File: src/rtl/cic_pkg.sv
// Shared CIC definitions: default widths and the index-width helpers used by
// the integrator, comb and decimator blocks.
package cic_pkg;

  localparam int DEF_IN_BITS  = 10;
  localparam int DEF_ACC_BITS = 32;
  localparam int DEF_STAGES   = 3;
  localparam int DEF_CHANNELS = 2;

  function automatic int clog2(input int value);
    int result;
    result = 0;
    for (int i = 0; i < 31; i++) begin
      if ((32'sd1 <<< i) < value) begin
        result = i + 1;
      end
    end
    return result;
  endfunction

  // A single channel still needs a one-bit index port.
  function automatic int ch_width(input int channels);
    return (clog2(channels) < 1) ? 1 : clog2(channels);
  endfunction

endpackage

File: src/rtl/cic_integrator_stage.sv
// One integrator stage: a per-channel accumulator bank plus the pipeline
// register that carries the updated sum to the next stage.
module cic_integrator_stage
  import cic_pkg::*;
#(
  parameter int ACC_BITS = DEF_ACC_BITS,
  parameter int CHANNELS = DEF_CHANNELS,
  parameter int CH_W     = ch_width(DEF_CHANNELS)
) (
  input  logic                clk,
  input  logic                flush,
  input  logic [ACC_BITS-1:0] x_data,
  input  logic                x_valid,
  input  logic [CH_W-1:0]     x_chan,
  output logic [ACC_BITS-1:0] y_data,
  output logic                y_valid,
  output logic [CH_W-1:0]     y_chan
);

  logic [ACC_BITS-1:0] acc_q [CHANNELS];
  logic [ACC_BITS-1:0] acc_d [CHANNELS];
  logic [ACC_BITS-1:0] data_q, data_d;
  logic                valid_q, valid_d;
  logic [CH_W-1:0]     chan_q, chan_d;
  logic [ACC_BITS-1:0] sum_s;

  // Accumulate into the addressed channel only; the sum wraps modulo 2^ACC_BITS.
  always_comb begin
    acc_d   = acc_q;
    data_d  = data_q;
    valid_d = 1'b0;
    chan_d  = chan_q;
    sum_s   = {ACC_BITS{1'b0}};
    for (int c = 0; c < CHANNELS; c++) begin
      if (x_valid && (x_chan == CH_W'(c))) begin
        sum_s    = acc_q[c] + x_data;
        acc_d[c] = sum_s;
        data_d   = sum_s;
        valid_d  = 1'b1;
        chan_d   = x_chan;
      end else begin
        acc_d[c] = acc_q[c];
      end
    end
  end

  // State update; flush empties the accumulators and the pipeline register.
  always_ff @(posedge clk) begin
    if (flush) begin
      for (int c = 0; c < CHANNELS; c++) begin
        acc_q[c] <= {ACC_BITS{1'b0}};
      end
      data_q  <= {ACC_BITS{1'b0}};
      valid_q <= 1'b0;
      chan_q  <= {CH_W{1'b0}};
    end else begin
      acc_q   <= acc_d;
      data_q  <= data_d;
      valid_q <= valid_d;
      chan_q  <= chan_d;
    end
  end

  assign y_data  = data_q;
  assign y_valid = valid_q;
  assign y_chan  = chan_q;

endmodule

File: src/rtl/cic_integrator_bank.sv
// Multichannel CIC integrator section: STAGES cascaded integrator stages over
// time-multiplexed channels, one sample per cycle, latency STAGES cycles.
module cic_integrator_bank
  import cic_pkg::*;
#(
  parameter int IN_BITS  = DEF_IN_BITS,
  parameter int ACC_BITS = DEF_ACC_BITS,
  parameter int STAGES   = DEF_STAGES,
  parameter int CHANNELS = DEF_CHANNELS,
  localparam int CH_W    = ch_width(CHANNELS)
) (
  input  logic                clk,
  input  logic                rst,
  input  logic [IN_BITS-1:0]  in_data,
  input  logic                in_valid,
  input  logic [CH_W-1:0]     in_chan,
  input  logic                clear,
  output logic [ACC_BITS-1:0] out_data,
  output logic                out_valid,
  output logic [CH_W-1:0]     out_chan
);

  logic [STAGES:0][ACC_BITS-1:0] data_s;
  logic [STAGES:0]               valid_s;
  logic [STAGES:0][CH_W-1:0]     chan_s;
  logic                          flush_s;
  logic                          chan_ok_s;

  assign flush_s   = rst | clear;
  // Indices beyond the channel count are dropped before touching any state.
  assign chan_ok_s = ({1'b0, in_chan} < (CH_W+1)'(CHANNELS));

  assign data_s[0]  = ACC_BITS'($signed(in_data));
  assign valid_s[0] = in_valid & chan_ok_s;
  assign chan_s[0]  = in_chan;

  generate
    for (genvar s = 0; s < STAGES; s++) begin : g_stage
      cic_integrator_stage #(
        .ACC_BITS (ACC_BITS),
        .CHANNELS (CHANNELS),
        .CH_W     (CH_W)
      ) u_stage (
        .clk     (clk),
        .flush   (flush_s),
        .x_data  (data_s[s]),
        .x_valid (valid_s[s]),
        .x_chan  (chan_s[s]),
        .y_data  (data_s[s+1]),
        .y_valid (valid_s[s+1]),
        .y_chan  (chan_s[s+1])
      );
    end
  endgenerate

  assign out_data  = data_s[STAGES];
  assign out_valid = valid_s[STAGES];
  assign out_chan  = chan_s[STAGES];

endmodule

File: config.mk
export PLATFORM = asap7
export DESIGN_NAME = cic_integrator_bank
export DESIGN_NICKNAME = d
export VERILOG_FILES = /design/src/rtl/cic_pkg.sv /design/src/rtl/cic_integrator_stage.sv /design/src/rtl/cic_integrator_bank.sv
export SDC_FILE = /design/constraint.sdc
export NUM_CORES = 1
export LEC_CHECK = 0
export ABC_AREA = 1
export BUFFER_PORTS_ARGS = -buffer_cell BUFx2_ASAP7_75t_R
export CORE_AREA = 1 1 34 34.2
export CORNER = WC
export CTS_CLUSTER_DIAMETER = 25
export DETAILED_ROUTE_END_ITERATION = 7
export DIE_AREA = 0 0 35 35.2
export PLACE_DENSITY = 0.63
export SLEW_MARGIN = 10
export SYNTH_ARGS = -nofsm -noshare
export SYNTH_HDL_FRONTEND = slang
export SYNTH_SLANG_ARGS = --single-unit
export TNS_END_PERCENT = 10
File: constraint.sdc
# times in ps, capacitances in fF
create_clock -name clk -period 1240 [get_ports clk]
set_input_delay 124 -clock clk [delete_from_list [all_inputs] [get_ports clk]]
set_output_delay 124 -clock clk [all_outputs]
set_load 1 [all_outputs]
**Word level (Yosys, flattened, before mapping)**

Cells that the tools add are included.

- Bits in registers: 294
- Input port bits: 15
- Output and inout port bits: 34
- Logic and storage cells: 52

- Add/subtract/negate cells: 6
- Mux-type cells: 18
- Bitwise gates (word level): 4
- Reduce and logical (&&, ||, !) cells: 9

Operators with widths:

| kind | count |
|---|---|
| adder 32 bit | 6 |
| 2-to-1 mux 32 bit | 6 |
| 2-to-1 mux 1 bit | 12 |
| logical AND 1 bit | 6 |
| nonzero test 2 bit | 3 |
| inverter 1 bit | 3 |
| bitwise OR 1 bit | 1 |

**Longest topological paths before layout**

Gate-level depths: netlist (run 1).

- Word-level depth: 4
- Depth in mapped cells: 13
- Mapped depth without buffers: 12

**Modules after synthesis**

Synthesis (run 1) repeated with hierarchy kept, for this count alone.

- Cells, all modules: 4338
- Area total of the unflattened synthesis: 476.022 um^2

By module, submodules not included:

| module | times used | cells an instance | area each (um^2) | sequential area each (um^2) |
|---|---|---|---|---|
| cic_integrator_stage | 3 | 1445 | 158.587 | 28.577 |
| cic_integrator_bank | 1 | 3 | 0.262 | 0.000 |

**Worst setup path before layout (run 1)**

OpenSTA, ideal clock, no wires.

- Kind: in2reg
- From: input port in_data[0]
- To: register g_stage[0].u_stage.data_q[14]
- Arrival time: 531.5 ps
- Data required time: 1210.0 ps
- Path slack: 678.5 ps
- Cell stages on the path: 12
- Path buffers: 0
- Cell sequence: INVx1 NOR2x1 FAx1 AOI21x1 OAI21x1 OAI21x1 NAND2x2 NAND2x2 XOR2x2 NOR2x1 NOR2x1 AOI21x1

- Cells in the longest elaborated chain, start to end: 3
- Elaborated cells on any way between the ends: 4
- Those cells by class: add/sub (2); mux (2)

Ends and longest elaborated chain:

| item | line | text |
|---|---|---|
| from (decl) | cic_integrator_bank.sv:14 | `input logic [IN_BITS-1:0] in_data,` |
| adder 32 bit | cic_integrator_stage.sv:36 | `sum_s = acc_q[c] + x_data;` |
| 2-to-1 mux 32 bit | cic_integrator_stage.sv:35 | `if (x_valid && (x_chan == CH_W'(c))) begin` |
| 2-to-1 mux 32 bit * | cic_integrator_stage.sv:35 |  |
| to (signal assigned) | cic_integrator_stage.sv:53 | `data_q <= {ACC_BITS{1'b0}};` |
| to (signal assigned) | cic_integrator_stage.sv:58 | `data_q <= data_d;` |
| to (decl) | cic_integrator_stage.sv:22 | `logic [ACC_BITS-1:0] data_q, data_d;` |

Mark *: on every way between the ends. The rest lies on a longest branch, timed or not. The select of a mux whose other input is x is not followed.
A chain may end at the register's enable or synchronous reset.

**Final worst setup path (run 1)**

- From: input port in_data[9]
- To: register g_stage[0].u_stage.data_q[30]

Same word-level chain as after synthesis.

==> metrics, run 1 <==
WL per Instance=2.64 um; Rel. slew slack=0.194; Worst path max stage delay=122 ps; Worst Tran Pin Value=258 ps; Final nets=roughly 3,800; WS Path Type=in2reg; Cells after Synth=3,859; Clock power frac=0.361; FP Rows=122; NetSw=0.150 mW; overall routed net length=10,700 um; Setup Buffers After CTS=0; CP Max Fanout=58; #FFs+latches synth=roughly 290; grt M4 use=0.0146; first drt pass iteration count=5; Vias/cell=roughly 7.6; Unique masters post-synth=42; cell with the most instances after synthesis=INVx1; register area share after synthesis=0.199; worst IR drop on VDD=0.000890 V; Starting DRT DRC Count=between 400 and 500; Logic pwr share=0.183; CTS tree=done; Final Max Slew Viols=0; Cell Pwr Density=1170 nW/um^2; die area=~1200 um^2; # setup viols final=0; Primary FF master, synth=DFFHQNx1; Clock Sinks=between 200 and 300; first-pass GRT wire length=15,900 um; Critical Path AT=~750 ps; Synth area leader=DFFHQNx1; critical path cell sequence=BUFx4 > BUFx3 > XNOR2x2 > NAND2x1 > INVx1 > NAND2x1 > NOR2x1 > AOI21x1 > OAI21x1 > AOI21x1 > AOI21x1 > AOI21x1; Final Hold Viols=0; P&R area growth vs syn=1.52%; Inserted Diodes=0; share of cells above drive strength 1=0.210; Core Region=roughly 1100 um^2; M2 GRT Util=0.232; number of antenna-violating nets in the routed design=0; WL M2=4150 um; Clk Latency, worst-skew pair=about 130 ps; Critical Path Start=in_data[9]; startpoint type of the worst setup path=primary input; Root Buffer=BUFx8; Async S/R FF share, synth=0; PnR worst setup slack=591 ps; min-delay src=rst; mean area per synthesized cell=approximately 0.11 um^2; largest net degree at the start of global routing=59; period utilization=0.523; worst min path class=in2reg; Setup TNS Final=0 ps; vias in the first global route=about 28,000; Starting Density=0.397; max-cap viol count=0; top post-synthesis cells by count=INVx1 (595), AOI21x1 (534), NAND2x1 (404); Die Wd=35 um; Mapped Nets=3,880; Via Count=30,900; pre-CTS setup slack=472 ps; Synth area leaders=DFFHQNx1 (20%), AOI21x1 (14%), OAI21x1 (8.6%), NAND2x1 (8.2%), NOR2x1 (8.0%); most frequent CP cell=AOI21x1; DR WL M3=approximately 5700 um; Reg-to-Reg Start=g_stage[0].u_stage.y_data[1]; CP required=~1300 ps; status=finished, final reports clean; # DRC=0; post-CTS sizing=0; most used routing layer=M3; switch share=0.293; GRT Total Usage=0.103; cell area after synthesis=~430 um^2; P_int=between 0.3 and 0.4 mW; Achievable Freq=1540 MHz; I/O pin total=49; Hold Buf Count CTS=0; M3 Track Usage GR=0.235; Slowest-stage cell, CP=BUFx3; RSZ-0062 raised after global routing=false; leakage power=5570 nW; critical path capture point type=register; clk_skew=12.7 ps; Sequential Power Share=0.456; routability cong.=0.594; Die Y=35.2 um; Worst-path clk slew=between 20 and 25 ps; IO buf count=48; Final Critical Period=~650 ps; placed wire-length estimate=8840 um; DR WL M4=667 um; GR Overflow Total=0; Clock Path Buffers=3; CTS buffer count=20; Synth top area share=0.199; synthesis warning total=1; Power Total=0.512 mW; H-tree depth=1
==> worst max-delay path: cells and delay by family <==
| kind | cells | cell delay (ps) |
|---|---|---|
| simple gates | 3 | 98 |
| compound gates | 5 | 138 |
| xor+xnor | 1 | 89 |
| buf+inv | 3 | 270 |
==> worst paths after layout <==
path	endpoint	slack (ps)	depth (start not counted)
setup / recovery	g_stage[0].u_stage.y_data[30]	591	12
hold / removal	g_stage[2].u_stage.acc_q[34]	63	3
setup reg to reg	g_stage[1].u_stage.y_data[26]	629	12
hold reg to reg	g_stage[0].u_stage.acc_q[38]	87	1
==> area by class of cell <==
cell class              count  area [um^2]
flip-flops and latches    294         85.8
clock inverters             4        0.642
repair buffers             77         6.05
multi-input cells        2750          301
inverters                 606         26.9
well taps                 306         8.92
clock buffers              32         7.41
fillers                  5612          648
==> layer usage <==
metal | vias to the layer above | share of wire
M7 | - | 0
M6 | 0 | 0
M5 | 2 | 0.019
M4 | 127 | 0.062
M3 | 1207 | 0.53
M2 | 17500 | 0.39
M1 | 12100 | -
==> metrics by stage <==
step,hold slack [ps],cell area (um^2),cells,util
CTS,55.6,437,4067,0.402
global route,59.1,437,4069,0.403
global placement,84.4,429,4031,0.395
finish,63.3,437,4069,0.403
detailed placement,85.5,429,4031,0.395
floorplan,78.5,430,3859,-
==> sequential cells by signal (all words and copies together) (netlist names) <==
register	cells
g_stage.u_stage.y_chan	3
g_stage.u_stage.y_valid	3
g_stage.u_stage.y_data	96
g_stage.u_stage.acc_q	192
==> logic make-up after synthesis <==
group / after synthesis / synth area share
xor gates and xnor gates: 273 / 0.102
buffers and inverters: 815 / 0.101
DFF: 294 / 0.199
AOI/OAI and AO/OA: 1297 / 0.335
adders and majority gates: 69 / 0.0221
and+or+nand+nor: 1111 / 0.241
==> power groups by stage <==
stage          combinational (mW)  sequential (mW)  clock (mW)
3_3_place_gp               0.0928            0.241           0
4_1_cts                    0.0933            0.234       0.186
3_5_place_dp               0.0931            0.241           0
6_report                   0.0936            0.234       0.185
5_1_grt                    0.0974            0.234       0.193
2_1_floorplan              0.0872            0.237           0
==> placed cells by master, fill, tap and decap left out, types with 6 or more instances in the layout <==
cell,instances
OA21x2,91
OR3x1,17
AO21x1,278
OAI21x1,316
MAJx2,63
NOR2x2,16
INVx1,585
DFFHQNx1,291
NAND2x2,20
AND2x2,155
OAI22x1,23
FAx1,6
BUFx16f,18
AO32x1,18
BUFx2,72
AND2x4,8
XOR2x2,187
AND3x1,13
NAND3x1,36
OR2x2,30
NOR2x1,395
AOI22x1,8
BUFx3,6
XNOR2x2,80
NAND2x1,404
INVx2,16
AOI21x1,534
AO22x1,9
AOI221x1,12
NOR3x1,14
No activity file was read; power rests on OpenSTA's default activity.
==> run 2, diff against run 1 <==
- ABC_AREA: 1 -> 0
- CORE_AREA: 1 1 34 34.2 -> 1 1 32.4 32.6
- DIE_AREA: 0 0 35 35.2 -> 0 0 33.4 33.6
- clock period: 1240 -> 650 ps (I/O delays scaled with it)
==> metrics, run 2 <==
status=finished, final reports clean (unchanged); critical path cell sequence=INVx1 > AND2x2 > FAx1 > INVx1 > MAJx2 > MAJx2 > AND3x1 > OA21x2 > OA211x2 > OA211x2 > AO221x1 > OA211x2 (was BUFx4 > BUFx3 > XNOR2x2 > NAND2x1 > INVx1 > NAND2x1 > NOR2x1 > AOI21x1 > OAI21x1 > AOI21x1 > AOI21x1 > AOI21x1); # setup viols final=0 (unchanged); CTS tree=done (unchanged); Crit path max-delay family=compound AO/OA/AOI/OAI gates (was buffers and inverters); overall routed net length=8690 um (was 10,700 um); register area share after synthesis=0.219 (was 0.199); fill count=4,826 (was 5,612); Critical Path Start=g_stage[0].u_stage.acc_q[32] (was in_data[9]); PnR worst setup slack=22.9 ps (was 591 ps); synthesized-area fraction occupied by adder cells=0.0427 (was 0.0221); main combinational cell family by area after synthesis=compound AO/OA/AOI/OAI gates (unchanged); first-pass GRT wire length=13,100 um (was 15,900 um); DR WL M4=538 um (was 667 um); critical path capture point type=register (unchanged); vias in the first global route=23,800 (was 28,000); share of cells above drive strength 1=0.452 (was 0.210); GR Overflow Total=0 (unchanged); Critical Path AT=747 ps (was 751 ps); Cells after Synth=3,204 (was 3,859); CP bufs+invs=2 (was 3); hold endpoint=g_stage[1].u_stage.acc_q[10] (was g_stage[2].u_stage.acc_q[34]); Root Buffer=BUFx8 (unchanged); xor and xnor area share after synthesis=0.148 (was 0.102); Seq. cell area=85.8 um^2 (about the same); Worst-path clk slew=23 ps (was 24 ps); Synth top area share=0.219 (was 0.199); max-cap viol count=0 (unchanged); period utilization=0.965; Core Region=983 um^2 (was 1090 um^2); Rel. slew slack=0.200 (was 0.194); largest net degree at the start of global routing=46 (was 59); Placed Cells=3,299 (was 4,031); leakage power=5420 nW (was 5570 nW); Starting Density=0.398 (was 0.397); most used cells in the layout excluding fill and tap cells=DFFHQNx1 (292), NAND2x1 (228), INVx1 (220) (was INVx1 (585), AOI21x1 (534), NAND2x1 (404)); Via Count=27,000 (was 30,900); Synth area leaders=DFFHQNx1 (22%), XOR2x2 (7.5%), XNOR2x2 (6.9%), BUFx2 (6.1%), OA21x2 (5.2%) (was DFFHQNx1 (20%), AOI21x1 (14%), OAI21x1 (8.6%), NAND2x1 (8.2%), NOR2x1 (8.0%)); Compound-Gate Fraction of Synth Area=0.269 (was 0.335); CP Max Fanout=10 (was 58); worst IR drop on VDD=0.00177 V (was 0.000890 V); Mapped Nets=3,225 (was 3,880); Async S/R FF share, synth=0 (unchanged); worst reg2reg path endpoint=g_stage[0].u_stage.y_data[14] (was g_stage[1].u_stage.y_data[26]); synthesis warning total=1 (unchanged); Final Hold Viols=0 (unchanged); H-tree depth=1 (unchanged); die area=1120 um^2 (was 1230 um^2); Power Total=0.976 mW (was 0.512 mW); Achievable Freq=1590 MHz; Final nets=3,052 (was 3,770); P&R area growth vs syn=0.604% (was 1.52%); Hold Buf Count CTS=2 (was 0); Final Max Slew Viols=0 (unchanged); cell area after synthesis=391 um^2 (was 430 um^2); most common library cell in the layout ignoring fill and taps=DFFHQNx1 (was INVx1); hold path cells=3 (unchanged); largest reg by FF count=g_stage.u_stage.acc_q (unchanged); #FFs+latches synth=294 (unchanged); Worst R2R Path Depth=12 (unchanged); cell with the most instances after synthesis=BUFx2 (was INVx1); Unique masters post-synth=47 (was 42); Primary FF master, synth=DFFHQNx1 (unchanged); Non-Filler Instances=3,335 (was 4,069); Setup Buffers After CTS=0 (unchanged); simple logic cell fraction of the synthesized area=0.227 (was 0.241); Highest Signal Layer=M5; IO buf count=48 (unchanged); Clk Latency, worst-skew pair=133 ps (was 134 ps); worst min path class=in2reg (unchanged); min-delay src=rst (unchanged); Die Wd=33.4 um (was 35 um); Cell Pwr Density=2480 nW/um^2 (was 1170 nW/um^2); first drt pass iteration count=4 (was 5); Inserted Diodes=0 (unchanged); Die Y=33.6 um (was 35.2 um); DR WL M3=4410 um (was 5710 um); area of the multi-input gates=268 um^2 (was 301 um^2); Worst path max stage delay=87 ps (was 122 ps); flop-to-flop setup slack=23 ps (was 629 ps); clk_skew=15.2 ps (was 12.7 ps); WS Path Type=reg2reg (was in2reg); number of flip-flops in the largest register=192 (unchanged); post-CTS sizing=0 (unchanged); Setup TNS Final=0 ps (unchanged); Starting DRT DRC Count=569 (was 408); FP Rows=116 (was 122); top post-synthesis cells by count=BUFx2 (327), DFFHQNx1 (294), NAND2x1 (228) (was INVx1 (595), AOI21x1 (534), NAND2x1 (404)); Slowest-stage cell, CP=DFFHQNx1 (was BUFx3); utilization after layout=0.400 (was 0.403); Reg-to-Reg Start=g_stage[0].u_stage.acc_q[32] (was g_stage[0].u_stage.y_data[1]); pre-CTS setup slack=25.1 ps (was 472 ps); routability cong.=0.557 (was 0.594); GRT Total Usage=0.0906 (was 0.103); most frequent CP cell=OA211x2 (was AOI21x1); placed wire-length estimate=6770 um (was 8840 um); WL per Instance=2.61 um (was 2.64 um); Clock Sinks=294 (unchanged); CP required=770 ps (was 1343 ps); startpoint type of the worst setup path=register (was primary input); Clock Path Buffers=3 (unchanged); Final Critical Period=627 ps; RSZ-0062 raised after global routing=false (unchanged); WL M2=3630 um (was 4150 um); Synth area leader=DFFHQNx1 (unchanged); Vias/cell=8.11 (was 7.60); I/O pin total=49 (unchanged); CTS buffer count=19 (was 20); number of antenna-violating nets in the routed design=0 (unchanged); # DRC=0 (unchanged); mean area per synthesized cell=0.122 um^2 (was 0.112 um^2); Worst Tran Pin Value=256 ps (was 258 ps)
run 2: changes by cell type after synthesis, sizes merged, moves of 143 or more:
cell	before	now
BUF	209	361
AOI21	534	63
NAND2	424	228
INV	606	223
NOR2	411	117
OAI21	316	87
OA211	2	145
run 2: cell type report:
| class | instances | share of cell area |
|---|---|---|
| repair buffers | 167 | 0.0334 |
| multi-input cells | 2326 | 0.682 |
| well taps | 291 | 0.0216 |
| clock inverters | 5 | 0.00130 |
| clock buffers | 29 | 0.0183 |
| flip-flops and latches | 294 | 0.218 |
| inverters | 223 | 0.0249 |
run 2: cell families (layout without fill, tap and decap cells):
group                    count (synthesis)  in the layout
AO/OA/AOI/OAI                          878            878
XOR/XNOR                               359            359
adder cells (fa/ha/maj)                124            124
buffers and inverters                  584            424
flip-flops                             294            294
AND/OR/NAND/NOR                        965            965
run 2: worst register-to-register path: stages (launching register included):
cell and delay [ps]:
DFFHQNx1 87, INVx1 25, AND2x2 37, FAx1 43, INVx1 28, MAJx2 47
MAJx2 47, AND3x1 30, OA21x2 63, OA211x2 65, OA211x2 50, AO221x1 46
OA211x2 48
run 2: worst max-delay path by stage:
stage	end	slack, ps	depth (start not counted)
6_report	g_stage[0].u_stage.y_data[14]	23	12
5_1_grt	g_stage[0].u_stage.y_data[14]	3	12
4_1_cts	g_stage[0].u_stage.y_data[14]	23	12
3_5_place_dp	g_stage[1].u_stage.y_data[30]	25	11
3_3_place_gp	g_stage[1].u_stage.y_data[30]	31	11
2_1_floorplan	g_stage[0].u_stage.y_data[14]	19	14
run 2: per-stage QoR:
step           cell area (um^2)  hold WS [ps]
2_1_floorplan               391          75.4
3_3_place_gp                385          77.6
3_5_place_dp                385          78.8
4_1_cts                     393          5.91
5_1_grt                     393          7.82
6_report                    393          10.6
run 2: per-layer routing:
metal  up-vias  global-route usage
M1       10600                   -
M2       15400               0.221
M3        1042               0.196
M4          60             0.00986
M5           0             0.00881
M6           0                   0
M7           -                   0
run 2: power breakdown:
part           switching, mW  internal (mW)  total, mW
registers             0.0139          0.433      0.447
logic                 0.0940         0.0869      0.185
clock network          0.161          0.183      0.343
